## config.mk

```make
export PLATFORM = asap7
export DESIGN_NAME = fifo_byte_unpacker
export DESIGN_NICKNAME = d
export VERILOG_FILES = /design/src/rtl/fifo_byte_unpacker.sv
export SDC_FILE = /design/constraint.sdc
export NUM_CORES = 1
export LEC_CHECK = 0
export BUFFER_PORTS_ARGS = -buffer_cell BUFx2_ASAP7_75t_R
export CORE_UTILIZATION = 50
export CORNER = TC
export DETAILED_ROUTE_END_ITERATION = 12
export PLACE_DENSITY = 0.75
export RECOVER_POWER = 25
export SYNTH_ARGS = -nofsm -noshare
export SYNTH_HDL_FRONTEND = slang
export SYNTH_SLANG_ARGS = --single-unit
```

## constraint.sdc

```tcl
# times in ps, capacitances in fF
create_clock -name clk -period 570 [get_ports clk]
set_input_delay 85.5 -clock clk [delete_from_list [all_inputs] [get_ports clk]]
set_output_delay 85.5 -clock clk [all_outputs]
set_load 0.5 [all_outputs]
```

## src/rtl/fifo_byte_unpacker.sv

```systemverilog
// fifo_byte_unpacker: drains a 32-bit word FIFO with one-cycle read latency and serialises each word
// onto a valid/ready byte stream. Byte order is LSB first; define UNPACK_MSB_FIRST_EN for MSB first.
module fifo_byte_unpacker #(
    parameter int unsigned COUNT_W = 16
) (
    input  logic               clk,
    input  logic               reset,
    input  logic               fifo_empty,
    input  logic [31:0]        fifo_data,
    output logic               fifo_read,
    output logic [7:0]         out_data,
    output logic               out_valid,
    input  logic               out_ready,
    output logic               busy,
    output logic [COUNT_W-1:0] word_count
);

    localparam int unsigned WORD_W = 32;
    localparam int unsigned BYTE_W = 8;
    localparam int unsigned IDX_W  = 2;

    localparam logic [1:0] ST_IDLE = 2'd0;
    localparam logic [1:0] ST_LOAD = 2'd1;
    localparam logic [1:0] ST_SEND = 2'd2;

    logic [1:0]         state_q, state_d;
    logic [WORD_W-1:0]  shift_q, shift_d, shift_adv;
    logic [IDX_W-1:0]   idx_q, idx_d;
    logic [COUNT_W-1:0] count_q, count_d;
    logic               valid_q, busy_q;
    logic               read_c;

    // The presented byte always sits at one end of the shift register; each accepted byte shifts it out.
`ifdef UNPACK_MSB_FIRST_EN
    assign shift_adv = {shift_q[WORD_W-BYTE_W-1:0], BYTE_W'(0)};
    assign out_data  = shift_q[WORD_W-1 -: BYTE_W];
`else
    assign shift_adv = {BYTE_W'(0), shift_q[WORD_W-1:BYTE_W]};
    assign out_data  = shift_q[BYTE_W-1:0];
`endif

    // Next-state logic; the read strobe is the only combinational output.
    always_comb begin
        state_d = state_q;
        shift_d = shift_q;
        idx_d   = idx_q;
        count_d = count_q;
        read_c  = 1'b0;
        case (state_q)
            ST_IDLE: begin
                if (!fifo_empty) begin
                    read_c  = 1'b1;
                    state_d = ST_LOAD;
                end
            end
            ST_LOAD: begin
                shift_d = fifo_data;
                idx_d   = '0;
                state_d = ST_SEND;
            end
            ST_SEND: begin
                if (out_ready) begin
                    shift_d = shift_adv;
                    idx_d   = idx_q + IDX_W'(1);
                    if (idx_q == IDX_W'(3)) begin
                        count_d = count_q + COUNT_W'(1);
                        if (!fifo_empty) begin
                            read_c  = 1'b1;
                            state_d = ST_LOAD;
                        end else begin
                            state_d = ST_IDLE;
                        end
                    end
                end
            end
            default: state_d = ST_IDLE;
        endcase
    end

    always_ff @(posedge clk or posedge reset) begin
        if (reset) begin
            state_q <= ST_IDLE;
            shift_q <= '0;
            idx_q   <= '0;
            count_q <= '0;
            valid_q <= 1'b0;
            busy_q  <= 1'b0;
        end else begin
            state_q <= state_d;
            shift_q <= shift_d;
            idx_q   <= idx_d;
            count_q <= count_d;
            valid_q <= (state_d == ST_SEND);
            busy_q  <= (state_d != ST_IDLE);
        end
    end

    // The FIFO shares the reset net; keep the strobe quiet while it is held in reset.
    assign fifo_read  = read_c & ~reset;
    assign out_valid  = valid_q;
    assign busy       = busy_q;
    assign word_count = count_q;

endmodule
```

---- Yosys cells after proc, flatten, opt, wreduce, memory -nomap -nowiden ----
Index checks and enable logic that the tools add are counted.
operators by class
  $add $sub $neg .......................... 2
  equal/unequal tests ..................... 5
  mux-type cells .......................... 13
  bitwise gates (word level) .............. 2
  reduce and logical (&&, ||, !) cells .... 5
operators by type and width
  cell                   count
  $pmux 32 s2            1
  $mux 32                1
  $add 16x1->16 const B  1
  $mux 2                 4
  $eq 2x2->1 const B     3
  $pmux 2 s3             1
  $mux 1                 4
  $pmux 2 s2             1
  $reduce_bool 2->1      2
  $reduce_and 3->1       1
  $add 2x1->2 const B    1
  $eq 2x1->1 const B     1
  $logic_not 2->1        1
  $ne 2x2->1 const B     1
  $pmux 1 s2             1
  $reduce_and 2->1       1
  $and 1x1->1            1
  $not 1->1              1
word-level totals
  bits in registers ....................... 54
  input port bits ......................... 36
  output and inout bits ................... 27
  word-level logic and storage cells ...... 33

---- Logic depth before layout (Yosys ltp) ----
Gate-level depths: netlist of run 1.
  word-level depth ........................ 5
  depth in mapped cells ................... 6
  gate-level depth less buffers ........... 4

---- Worst setup path before layout of run 1 ----
OpenSTA, ideal clock, no wires.
  path kind ............................... input -> output
  from .................................... input port reset
  to ...................................... output port fifo_read
  arrival ................................. 291.6 ps
  data required time ...................... 484.5 ps
  path slack .............................. 192.9 ps
  stages .................................. 2
  path buffers ............................ 0
  cells stage by stage .................... INVx1 AND2x2
on the way
  longest elaborated chain between the ends .. 2
RTL lines
  element          RTL line  source
  start, declared  7         input logic reset,
  $not 1->1        99        assign fifo_read = read_c & ~reset;
  $and 1x1->1      99
  end, declared    10        output logic fifo_read,
No other way between the ends.

---- Worst setup path in the final report of run 1 ----
  from .................................... register state_q[0]
  to ...................................... register shift_q[9]
on the way
  longest elaborated chain between the ends .. 3
  elaborated cells on any way between the ends .. 6
  classes of those cells .................. 3 x eq/ne; 1 x mux; 2 x reduce/logical
RTL lines
  element                                                           RTL line  source
  start, declared                                                   26        logic [1:0] state_q, state_d;
  start signal, assigned                                            89        state_q <= state_d;
  $eq 2x2->1 or $eq 2x1->1 (tied branches)                          49        case (state_q)
  $ne 2x2->1 (no source line) or $reduce_bool 2->1 (tied branches)  --
  $reduce_and 2->1 (no source line)                                 --
  end signal, assigned                                              90        shift_q <= shift_d;
  end, declared                                                     27        logic [WORD_W-1:0] shift_q, shift_d, shift_adv;
Parallel ways exist; a longest one is shown, timed or not.
A chain may end at the register's enable or synchronous reset.

==> metrics.md, run 1 <==
| Metric | Value |
|---|---|
| Run status | `finished, final reports clean` |
| Highest routed metal layer | `M5` |
| Number of optimization iterations in the first detailed-route pass | `3` |
| WL/cell | `1.59 µm` |
| Total negative slack for setup checks | `0 ps` |
| Type of the worst min-delay path | `input pin to flip-flop` |
| Pwr Density | `9260 nW/µm²` |
| Dominant cells by area after synthesis | `DFFASRHQNx1_ASAP7_75t_R, OR3x1_ASAP7_75t_R, OAI21x1_ASAP7_75t_R` |
| Critical R2R Capture | `shift_q[9]$_DFFE_PP0P_` |
| Clk root buf | `BUFx2_ASAP7_75t_R` |
| Area growth, synth to finish | `18.2%` |
| Fraction of registers with async set/reset | `100%` |
| Post-CTS repair timing setup buffer count | `0` |
| Number of flip-flops and latches in the synthesized netlist | `53` |
| Area occupied by registers | `20.1 µm²` |
| TritonCTS clock tree | `built` |
| Highest fanout seen on the critical path | `37` |
| Residual antenna-violating net count after detailed routing | `0` |
| Sum of net half-perimeters after detailed placement | `527 µm` |
| Number of diodes | `0` |
| Slowest CP cell | `DFFASRHQNx1_ASAP7_75t_R` |
| Most numerous cell types in the synthesized netlist | `DFFASRHQNx1_ASAP7_75t_R, INVx1_ASAP7_75t_R, OR3x1_ASAP7_75t_R` |
| Final instance area | `slightly below 50 µm²` |
| Proportion of power drawn by combinational gates | `47.8%` |
| Initial drt markers | `72` |
| Delay of the slowest cell on the worst path | `93 ps` |
| Clock-pin slew on the worst setup and hold paths | `approximately 44 ps` |
| Final hold violations | `0` |
| Total global-route track usage | `7.60%` |
| Max cap viols | `0` |
| DRC violation count after routing | `0` |
| Post-detailed-placement cell area | `~49 µm²` |
| Sink Count | `between 50 and 60` |
| Final period util | `70.3%` |
| Detailed-routed wire length on M3 | `348 µm` |
| Distinct cells, synth | `27` |
| Clock Power Share | `12.8%` |
| Die width | `between 10 and 15 µm` |
| Netlist area before placement | `42.0 µm²` |
| Reg-to-reg critical path startpoint | `state_q[0]$_DFF_PP0_` |
| Ys Warns | `1` |
| Number of top-level design ports | `63` |
| Total M4 wirelength after detailed routing | `78 µm` |
| First-pass GRT wire length | `1260 µm` |
| Starting density of the core | `51.6%` |
| Switching part of the total power | `between 30% and 40%` |
| Clock buffer count from CTS | `5` |
| Number of max-slew violations in the final report | `0` |
| Hold path cells | `2` |
| Cell Chain, Critical Path | `INVx4 > AND2x2 > NOR2x1 > BUFx3 > OAI21x1` |
| Final number of setup-violating endpoints | `0` |
| Logic depth of the worst register-to-register path | `5` |
| Vias in the first global route | `2797` |
| Maximum number of pins on one net before global-route repair | `54` |
| Count of fill cells added during filler insertion | `465` |
| Depth of the CTS H-tree | `2` |
| Count of input and output buffers | `62` |
| Mean instance size in the synthesized netlist | `0.142 µm²` |
| Hold EP | `state_q[0]$_DFF_PP0_` |
| Leakage power summed over all cells | `29.7 nW` |
| Die height | `~11 µm` |
| Unrepaired setup endpoints after global routing | `false` |
| Post-route M2 wirelength | `276 µm` |
| Clock insertion delay at the later pin of the skew report | `roughly 58 ps` |
| Post-detailed-routing wire length | `732 µm` |
| Core area | `81.3 µm²` |
| Internal power component | `~0.28 mW` |
| Routability congestion estimate | `0.514` |
| Maximum number of buffers from clock root to sink | `2` |
| Sequential share of the synthesized area | `between 40% and 50%` |
| Rows | `33` |
| Worst max-slew margin expressed relative to the limit | `28.9%` |
| Overflow left after global routing | `0` |
| Final critical path time including I/O delays and setup | `401 ps` |
| Achievable clock frequency | `2490 MHz` |
| Post-route clock skew | `6.28 ps` |
| Capturing element type of the critical path | `flip-flop` |
| Number of vias per cell | `6.26` |
| Dominant register cell in the synthesized netlist | `DFFASRHQNx1_ASAP7_75t_R` |
| Proportion of layout cells with a drive suffix above 1 | `29.2%` |
| Tot Pwr | `0.459 mW` |
| Total number of vias | `between 2000 and 3000` |
| Slew of the pin with the lowest slew margin | `228 ps` |
| # hold bufs at CTS | `0` |
| Total Nets Final | `~430` |
| Die Footprint | `125 µm²` |
| Hold path startpoint | `fifo_empty` |
| Synthesized instance count | `296` |
| CP Launch Type | `flip-flop` |
| Multi-input gate area | `approximately 17 µm²` |
| Cell taking the most area after synthesis | `DFFASRHQNx1_ASAP7_75t_R` |
| Worst vdd ir | `2.36 mV` |
| Synth top area share | `47.9%` |
| Switching power | `0.179 mW` |
| Worst setup path class | `flip-flop to flip-flop` |
| Resized cells post-CTS | `0` |
| Worst endpoint data arrival time | `439 ps` |
| Setup slack of the most critical reg-to-reg path | `between 150 and 200 ps` |
| Sequential Power Share | `39.4%` |
| Critical Path RT | `608 ps` |
-- placed cells by master, fill, tap and decap left out, types with 2 or more instances in the layout --
cell,synthesis,routed
AND2x2_ASAP7_75t_R,4,4
AO21x1_ASAP7_75t_R,4,4
AO32x1_ASAP7_75t_R,9,9
AOI21x1_ASAP7_75t_R,9,9
BUFx10_ASAP7_75t_R,0,2
BUFx2_ASAP7_75t_R,20,69
BUFx3_ASAP7_75t_R,5,2
DFFASRHQNx1_ASAP7_75t_R,53,53
INVx1_ASAP7_75t_R,53,53
NOR2x1_ASAP7_75t_R,2,2
OA21x2_ASAP7_75t_R,24,24
OAI21x1_ASAP7_75t_R,25,25
OR2x2_ASAP7_75t_R,4,4
OR3x1_ASAP7_75t_R,48,48
OR4x1_ASAP7_75t_R,6,6
OR5x1_ASAP7_75t_R,5,5
TIEHIx1_ASAP7_75t_R,1,53
XNOR2x1_ASAP7_75t_R,9,9
XNOR2x2_ASAP7_75t_R,5,5
-- cell type report --
type | count | area share, %
tie cells | 53 | 4.68
inverters | 55 | 4.97
flip-flops and latches | 53 | 40.5
clock buffers | 8 | 1.71
repair buffers | 65 | 9.61
well taps | 66 | 3.88
multi-input cells | 160 | 34.6
-- flip-flops by register name (all words and copies together), names as in the netlist --
register    count
shift_q        32
word_count     16
idx_q           2
state_q         2
busy            1
-- power groups by stage --
stage	Clock, mW	Combinational (mW)	Sequential (mW)
global route	0.0624	0.234	0.184
finish	0.0590	0.219	0.181
detailed placement	0	0.220	0.185
global placement	0	0.218	0.184
CTS	0.0597	0.221	0.181
floorplan	0	0.205	0.179
-- logic make-up (layout without fill, tap and decap cells) --
group / count (synthesis) / after routing / synth area share, %
AOI/OAI and AO/OA: 73 / 73 / 19.3
buffers and inverters: 82 / 128 / 11.1
and+or+nand+nor: 73 / 73 / 15.9
DFF: 53 / 53 / 47.9
other: 1 / 53 / 0.104
xor gates and xnor gates: 14 / 14 / 5.66
-- metrics by stage --
step           instances  worst slack (ps)  util (%)  hold WS, ps
3_3_place_gp         452               189      60.0         65.6
2_1_floorplan        348               193         -         62.4
5_1_grt              460               155      61.0         32.6
3_5_place_dp         452               184      60.0         66.7
6_report             460               169      61.0         35.1
4_1_cts              460               178      61.0         34.2
-- how the worst max path moves through the flow --
stage	startpoint	to	slack, ps
finish	state_q[0]$_DFF_PP0_	shift_q[9]$_DFFE_PP0P_	169
global route	state_q[0]$_DFF_PP0_	shift_q[9]$_DFFE_PP0P_	155
floorplan	reset	fifo_read	193
CTS	state_q[0]$_DFF_PP0_	shift_q[9]$_DFFE_PP0P_	178
global placement	state_q[0]$_DFF_PP0_	shift_q[12]$_DFFE_PP0P_	189
detailed placement	state_q[0]$_DFF_PP0_	shift_q[12]$_DFFE_PP0P_	184
-- per-layer routing --
metal,GRT usage (%),up-vias
M3,14.8,194
M4,2.66,34
M6,0,0
M1,-,1109
M5,2.16,0
M2,17.7,1543
M7,0,-
-- critical path: cells and delay by family (launching register included) --
family / cells / cell delay, ps
DFF: 1 / 93
AOI/OAI and AO/OA: 1 / 24
and+or+nand+nor: 2 / 137
buffers and inverters: 2 / 109
Note: power is estimated with default switching activity, not from simulation.
==> inputs of run 2 (changes only) <==
--- a/config.mk
+++ b/config.mk
@@ -5,6 +5,7 @@
 export SDC_FILE = /design/constraint.sdc
 export NUM_CORES = 1
 export LEC_CHECK = 0
+export ABC_AREA = 1
 export BUFFER_PORTS_ARGS = -buffer_cell BUFx2_ASAP7_75t_R
 export CORE_UTILIZATION = 50
 export CORNER = TC
==> constraint.sdc (replaced) <==
# times in ps, capacitances in fF
create_clock -name clk -period 410 [get_ports clk]
set_input_delay 61.5 -clock clk [delete_from_list [all_inputs] [get_ports clk]]
set_output_delay 61.5 -clock clk [all_outputs]
set_load 0.5 [all_outputs]
==> metrics.md, run 2 <==
| Metric | Value |
|---|---|
| Overflow left after global routing | `0 (unchanged)` |
| Final number of setup-violating endpoints | `0 (unchanged)` |
| Post-route clock skew | `7.18 ps (+0.897 ps)` |
| Clock buffer count from CTS | `5 (unchanged)` |
| Final instance area | `51.1 µm² (+3.1%)` |
| Distinct cells, synth | `26 (-3.7%)` |
| Total number of vias | `2687 (-6.7%)` |
| Capturing element type of the critical path | `primary output` |
| Resized cells post-CTS | `0 (unchanged)` |
| Tot Pwr | `0.593 mW (+29%)` |
| Final worst setup slack | `76.2 ps (-92.9 ps)` |
| Cell taking the most area after synthesis | `DFFASRHQNx1_ASAP7_75t_R` |
| Worst setup path class | `flip-flop to primary output` |
| Dominant register cell in the synthesized netlist | `DFFASRHQNx1_ASAP7_75t_R` |
| Final hold violations | `0 (unchanged)` |
| Post-detailed-placement cell area | `50.4 µm² (+3.3%)` |
| # hold bufs at CTS | `0 (unchanged)` |
| Starting density of the core | `50.9% (-0.74 points)` |
| Die width | `11.3 µm (+1.1%)` |
| Post-CTS repair timing setup buffer count | `0 (unchanged)` |
| Max FFs per register | `32 (unchanged)` |
| Die height | `11.3 µm (+1.1%)` |
| Final critical path time including I/O delays and setup | `334 ps` |
| Rows | `34 (+3.0%)` |
| Number of top-level design ports | `63 (unchanged)` |
| Worst max-slew margin expressed relative to the limit | `26.5% (-2.4 points)` |
| First-pass GRT wire length | `1150 µm (-8.5%)` |
| Achievable clock frequency | `approximately 3000 MHz` |
| Ys Warns | `1 (unchanged)` |
| Largest register by flop count | `shift_q` |
| Post-detailed-routing wire length | `681 µm (-7.0%)` |
| Type of the worst min-delay path | `input pin to flip-flop` |
| Total Nets Final | `443 (+3.3%)` |
| Most numerous cell in the Yosys netlist | `DFFASRHQNx1_ASAP7_75t_R` |
| Number of diodes | `0 (unchanged)` |
| Critical Path RT | `349 ps (-259 ps)` |
| Maximum number of pins on one net before global-route repair | `54 (unchanged)` |
| Leading cell type in the layout, fill and taps excluded | `BUFx2_ASAP7_75t_R` |
| Sum of net half-perimeters after detailed placement | `511 µm (-2.9%)` |
| Core area | `84.8 µm² (+4.2%)` |
| Maximum number of buffers from clock root to sink | `2 (unchanged)` |
| Synthesized instance count | `304 (+2.7%)` |
| Synth top area share | `46.6% (-1.3 points)` |
| Top library cells by usage in the layout, fill and taps aside | `BUFx2_ASAP7_75t_R, DFFASRHQNx1_ASAP7_75t_R, TIEHIx1_ASAP7_75t_R` |
| Number of flip-flops and latches in the synthesized netlist | `53 (unchanged)` |
| Residual antenna-violating net count after detailed routing | `0 (unchanged)` |
| Sequential Power Share | `41.5% (+2.1 points)` |
| Clk root buf | `BUFx2_ASAP7_75t_R` |
| CP Launch Type | `flip-flop` |
| Final period util | `81.4%` |
| Netlist area before placement | `43.1 µm² (+2.7%)` |
| Proportion of layout cells with a drive suffix above 1 | `23.5% (-5.7 points)` |
| Die Footprint | `127 µm² (+2.3%)` |
| Final std cells w/o fill | `476 (+3.5%)` |
| Unrepaired setup endpoints after global routing | `false` |
| Detailed-routed wire length on M3 | `317 µm (-8.9%)` |
| Depth of the CTS H-tree | `2 (unchanged)` |
| Highest fanout seen on the critical path | `4 (-89%)` |
| Total negative slack for setup checks | `0 ps (unchanged)` |
| Sequential share of the synthesized area | `46.6% (-1.3 points)` |
| Leakage power summed over all cells | `33.7 nW (+14%)` |
| Pwr Density | `11600 nW/µm² (+25%)` |
| Vias in the first global route | `2587 (-7.5%)` |
| Proportion of power drawn by combinational gates | `45.5% (-2.3 points)` |
| Clock Power Share | `13.0% (+0.2 points)` |
| Slew of the pin with the lowest slew margin | `235 ps (+7.65 ps)` |
| Switching power | `0.232 mW (+30%)` |
| TritonCTS clock tree | `built` |
| Fraction of registers with async set/reset | `100% (unchanged)` |
| Area growth, synth to finish | `18.6%` |
| Most numerous cell types in the synthesized netlist | `DFFASRHQNx1_ASAP7_75t_R, NOR2x1_ASAP7_75t_R, INVx1_ASAP7_75t_R` |
| Count of input and output buffers | `62 (unchanged)` |
| Clock insertion delay at the later pin of the skew report | `60 ps (+2 ps)` |
| Sink Count | `53 (unchanged)` |
| Clock-pin slew on the worst setup and hold paths | `51 ps (+7 ps)` |
| Total global-route track usage | `7.05% (-0.55 points)` |
| Initial drt markers | `56 (-22%)` |
| Internal power component | `0.361 mW (+29%)` |
| DRC violation count after routing | `0 (unchanged)` |
| Switching part of the total power | `39.2% (+0.26 points)` |
| Max cap viols | `0 (unchanged)` |
| Placed insts | `468 (+3.5%)` |
| Highest routed metal layer | `M5` |
| Dominant cells by area after synthesis | `DFFASRHQNx1_ASAP7_75t_R, NOR2x1_ASAP7_75t_R, AOI21x1_ASAP7_75t_R` |
| Post-route M2 wirelength | `269 µm (-2.5%)` |
| WL/cell | `1.43 µm (-10%)` |
| Total M4 wirelength after detailed routing | `61 µm (-22%)` |
| Worst vdd ir | `3.85 mV (+63%)` |
| Worst Setup Slack post-DPL | `98.4 ps (-85.6 ps)` |
| Worst endpoint data arrival time | `272 ps (-166 ps)` |
| Number of vias per cell | `5.64 (-9.8%)` |
| Number of optimization iterations in the first detailed-route pass | `3 (unchanged)` |
| Run status | `finished, final reports clean` |
| Routability congestion estimate | `0.516 (+0.39%)` |
| Number of max-slew violations in the final report | `0 (unchanged)` |
| Mean instance size in the synthesized netlist | `0.142 µm² (about the same)` |
-- run 2: area by class of cell --
type | count | area, µm²
clock buffer | 6 | 0.569
clock inverter | 2 | 0.204
fill | 501 | 33.6
inverter | 44 | 2.00
multi-input combinational | 185 | 19.2
sequential | 53 | 20.1
tap | 68 | 1.98
tie | 53 | 2.32
timing repair buffer | 65 | 4.77
-- run 2: power groups by stage --
stage / combinational [mW] / clock, mW / sequential (mW)
after floorplan: 0.255 / 0 / 0.249
after global placement: 0.269 / 0 / 0.252
after detailed placement: 0.272 / 0 / 0.253
after CTS: 0.273 / 0.0781 / 0.247
after global routing: 0.288 / 0.0823 / 0.250
final: 0.270 / 0.0769 / 0.246
-- run 2: worst paths after layout --
path,cells past startpoint,slack [ps],start,endpoint
max,6,76,idx_q[0]$_DFFE_PP0P_,fifo_read
min,2,6,fifo_empty,state_q[0]$_DFF_PP0_
max reg2reg,6,90,state_q[1]$_DFF_PP0_,shift_q[14]$_DFFE_PP0P_
min reg2reg,1,60,word_count[15]$_DFFE_PP0P_,word_count[15]$_DFFE_PP0P_
max in group asynchronous,3,281,reset,state_q[0]$_DFF_PP0_
min in group asynchronous,3,73,reset,word_count[12]$_DFFE_PP0P_
-- run 2: metal layers --
metal | GRT usage [%] | up-vias
M3 | 13.5 | 125
M7 | 0 | -
M6 | 0 | 0
M5 | 2.55 | 0
M1 | - | 1104
M2 | 16.1 | 1421
M4 | 2.62 | 37
-- run 2: cell families after synthesis --
kind of cell / synth area share [%]
AO/OA/AOI/OAI: 16.4
XOR/XNOR: 4.16
other: 0.101
AND/OR/NAND/NOR: 24.0
buffers and inverters: 8.73
flip-flops: 46.6
-- run 2: through the flow --
step / util [%] / hold slack (ps)
floorplan: - / 59.4
global placement: 59.5 / 61.3
detailed placement: 59.5 / 62.6
CTS: 60.4 / 3.21
global route: 60.3 / 0.574
finish: 60.3 / 5.57
-- run 2: critical path, stage by stage, from the launching register on --
cell and delay [ps]:
DFFASRHQNx1_ASAP7_75t_R 83, NOR2x1_ASAP7_75t_R 27, NAND2x1_ASAP7_75t_R 23, AO21x1_ASAP7_75t_R 24, NOR2x1_ASAP7_75t_R 15, AND2x2_ASAP7_75t_R 22
BUFx2_ASAP7_75t_R 18
==> inputs of run 3 (changes only) <==
==> constraint.sdc (replaced) <==
# times in ps, capacitances in fF
create_clock -name clk -period 340 [get_ports clk]
set_input_delay 51 -clock clk [delete_from_list [all_inputs] [get_ports clk]]
set_output_delay 51 -clock clk [all_outputs]
set_load 0.5 [all_outputs]
==> metrics.md, run 3 (synthesis results as in run 2) <==
| Metric | Value |
|---|---|
| Final number of setup-violating endpoints | `0 (unchanged)` |
| Max cap viols | `0 (unchanged)` |
| Cell Chain, Critical Path | `NOR2x1 > NAND2x1 > AO21x1 > NOR2x1 > AND2x2 > BUFx2` |
| Post-CTS repair timing setup buffer count | `0 (unchanged)` |
| Maximum number of buffers from clock root to sink | `2 (unchanged)` |
| Final hold violations | `0 (unchanged)` |
| Type of the worst min-delay path | `input pin to flip-flop` |
| DRC violation count after routing | `0 (unchanged)` |
| Count of input and output buffers | `62 (unchanged)` |
| Pwr Density | `13900 nW/µm² (+19%)` |
| Delay of the slowest cell on the worst path | `83 ps (about the same)` |
| Total negative slack for setup checks | `0 ps (unchanged)` |
| Depth of the CTS H-tree | `2 (unchanged)` |
| Overflow left after global routing | `0 (unchanged)` |
| Starting density of the core | `50.9% (unchanged)` |
| Capturing element type of the critical path | `primary output` |
| WL/cell | `1.42 µm (-0.54%)` |
| Total global-route track usage | `7.21% (+0.16 points)` |
| Total number of vias | `2769 (+3.1%)` |
| Sum of net half-perimeters after detailed placement | `515 µm (+0.78%)` |
| Number of top-level design ports | `63 (unchanged)` |
| Die Footprint | `127 µm² (unchanged)` |
| Number of max-slew violations in the final report | `0 (unchanged)` |
| Residual antenna-violating net count after detailed routing | `0 (unchanged)` |
| Achievable clock frequency | `roughly 3100 MHz` |
| Unrepaired setup endpoints after global routing | `false` |
| Setup slack of the most critical reg-to-reg path | `59 ps (-31 ps)` |
| Clock insertion delay at the later pin of the skew report | `60 ps (about the same)` |
| Cell seen most often among critical-path stages | `NOR2x1_ASAP7_75t_R` |
| Final period util | `94.9%` |
| Number of vias per cell | `5.69 (+0.72%)` |
| Total Nets Final | `454 (+2.5%)` |
| Clock-pin slew on the worst setup and hold paths | `50 ps (about the same)` |
| Initial drt markers | `69 (+23%)` |
| Area growth, synth to finish | `20.6%` |
| Clock buffer count from CTS | `5 (unchanged)` |
| Vias in the first global route | `2763 (+6.8%)` |
| Worst endpoint data arrival time | `272 ps (about the same)` |
| First-pass GRT wire length | `1190 µm (+3.6%)` |
| Worst setup path class | `flip-flop to primary output` |
| Number of optimization iterations in the first detailed-route pass | `3 (unchanged)` |
| Post-route clock skew | `7.65 ps (+0.478 ps)` |
| Proportion of layout cells with a drive suffix above 1 | `25.5% (+2.0 points)` |
| CP Launch Type | `flip-flop` |
| Routability congestion estimate | `0.518 (+0.48%)` |
| Leading cell type in the layout, fill and taps excluded | `BUFx2_ASAP7_75t_R` |
| Rows | `34 (unchanged)` |
| Clk root buf | `BUFx2_ASAP7_75t_R` |
| Slowest CP cell | `DFFASRHQNx1_ASAP7_75t_R` |
| TritonCTS clock tree | `built` |
| Leakage power summed over all cells | `34.6 nW (+2.7%)` |
| Top library cells by usage in the layout, fill and taps aside | `BUFx2_ASAP7_75t_R, DFFASRHQNx1_ASAP7_75t_R, TIEHIx1_ASAP7_75t_R` |
| Core area | `84.8 µm² (unchanged)` |
| Max FFs per register | `32 (unchanged)` |
| Critical path's top delay family | `simple AND/OR/NAND/NOR gates` |
| Critical Path RT | `289 ps (-59 ps)` |
| Die width | `11.3 µm (unchanged)` |
| Maximum number of pins on one net before global-route repair | `54 (unchanged)` |
| Largest register by flop count | `shift_q` |
| Final standard cell utilization of the core | `61.3% (+0.98 points)` |
| Worst max-slew margin expressed relative to the limit | `29.9% (+3.5 points)` |
| Worst vdd ir | `4.92 mV (+28%)` |
| Highest fanout seen on the critical path | `4 (unchanged)` |
| Sink Count | `53 (unchanged)` |
| Die height | `11.3 µm (unchanged)` |
| Final critical path time including I/O delays and setup | `between 300 and 400 ps` |
| Post-detailed-routing wire length | `693 µm (+1.8%)` |
| Number of diodes | `0 (unchanged)` |
| Slew of the pin with the lowest slew margin | `224 ps (-11.1 ps)` |
| Run status | `finished, final reports clean` |
| Number of buffers and inverters on the critical path | `1 (unchanged)` |
-- run 3: cell count changes in the layout (fill, tap and decap cells not counted), sizes merged --
cell  change
BUF      +11
-- run 3: power by group --
part	internal, mW	switching [mW]
Combinational	0.147	0.185
Sequential	0.260	0.0364
Clock	0.0311	0.0609
Total	0.438	0.282
-- run 3: layout make-up --
cell class | count | area, µm²
inverters | 44 | 2.00
fillers | 492 | 32.8
flip-flops and latches | 53 | 20.1
clock buffers | 6 | 0.569
well taps | 68 | 1.98
repair buffers | 76 | 5.60
clock inverters | 2 | 0.204
multi-input cells | 185 | 19.2
tie cells | 53 | 2.32
-- run 3: final timing paths --
path / start / to / cells past startpoint
setup / recovery: idx_q[0]$_DFFE_PP0P_ / fifo_read / 6
max in group asynchronous: reset / state_q[0]$_DFF_PP0_ / 3
hold reg to reg: word_count[15]$_DFFE_PP0P_ / word_count[15]$_DFFE_PP0P_ / 1
hold / removal: fifo_empty / state_q[0]$_DFF_PP0_ / 3
min in group asynchronous: reset / shift_q[8]$_DFFE_PP0P_ / 3
setup reg to reg: state_q[1]$_DFF_PP0_ / shift_q[15]$_DFFE_PP0P_ / 5
-- run 3: layer usage --
layer / vias up / routed length (µm) / track usage, % / share of wire, %
M1: 1126 / - / - / -
M2: 1474 / 259 / 15.8 / 37
M3: 133 / 336 / 14.5 / 48
M4: 36 / 63 / 2.68 / 9.1
M5: 0 / 33 / 2.38 / 4.8
M6: 0 / 0 / 0 / 0
M7: - / 0 / 0 / 0
-- run 3: what timing repair did --
action / in CTS / in global routing
hold endpoints to repair: 1 / 8
resized for setup: 0 / 0
hold buffers: 1 / 8
-- run 3: tightest hold or removal path, stage by stage --
cell and delay, ps:
BUFx2_ASAP7_75t_R 13, BUFx2_ASAP7_75t_R 16, NOR2x1_ASAP7_75t_R 12
-- run 3: per-stage QoR --
stage	hold WS (ps)	cell area [µm²]	worst slack [ps]	total power, mW	instances
2_1_floorplan	50.5	45.4	31.9	0.608	356
3_3_place_gp	61.2	50.6	71.9	0.629	470
3_5_place_dp	62.0	50.6	67.7	0.635	470
4_1_cts	0.678	51.4	15.3	0.723	479
5_1_grt	6.80	52.0	1.61	0.755	487
6_report	11.2	52.0	17.3	0.720	487
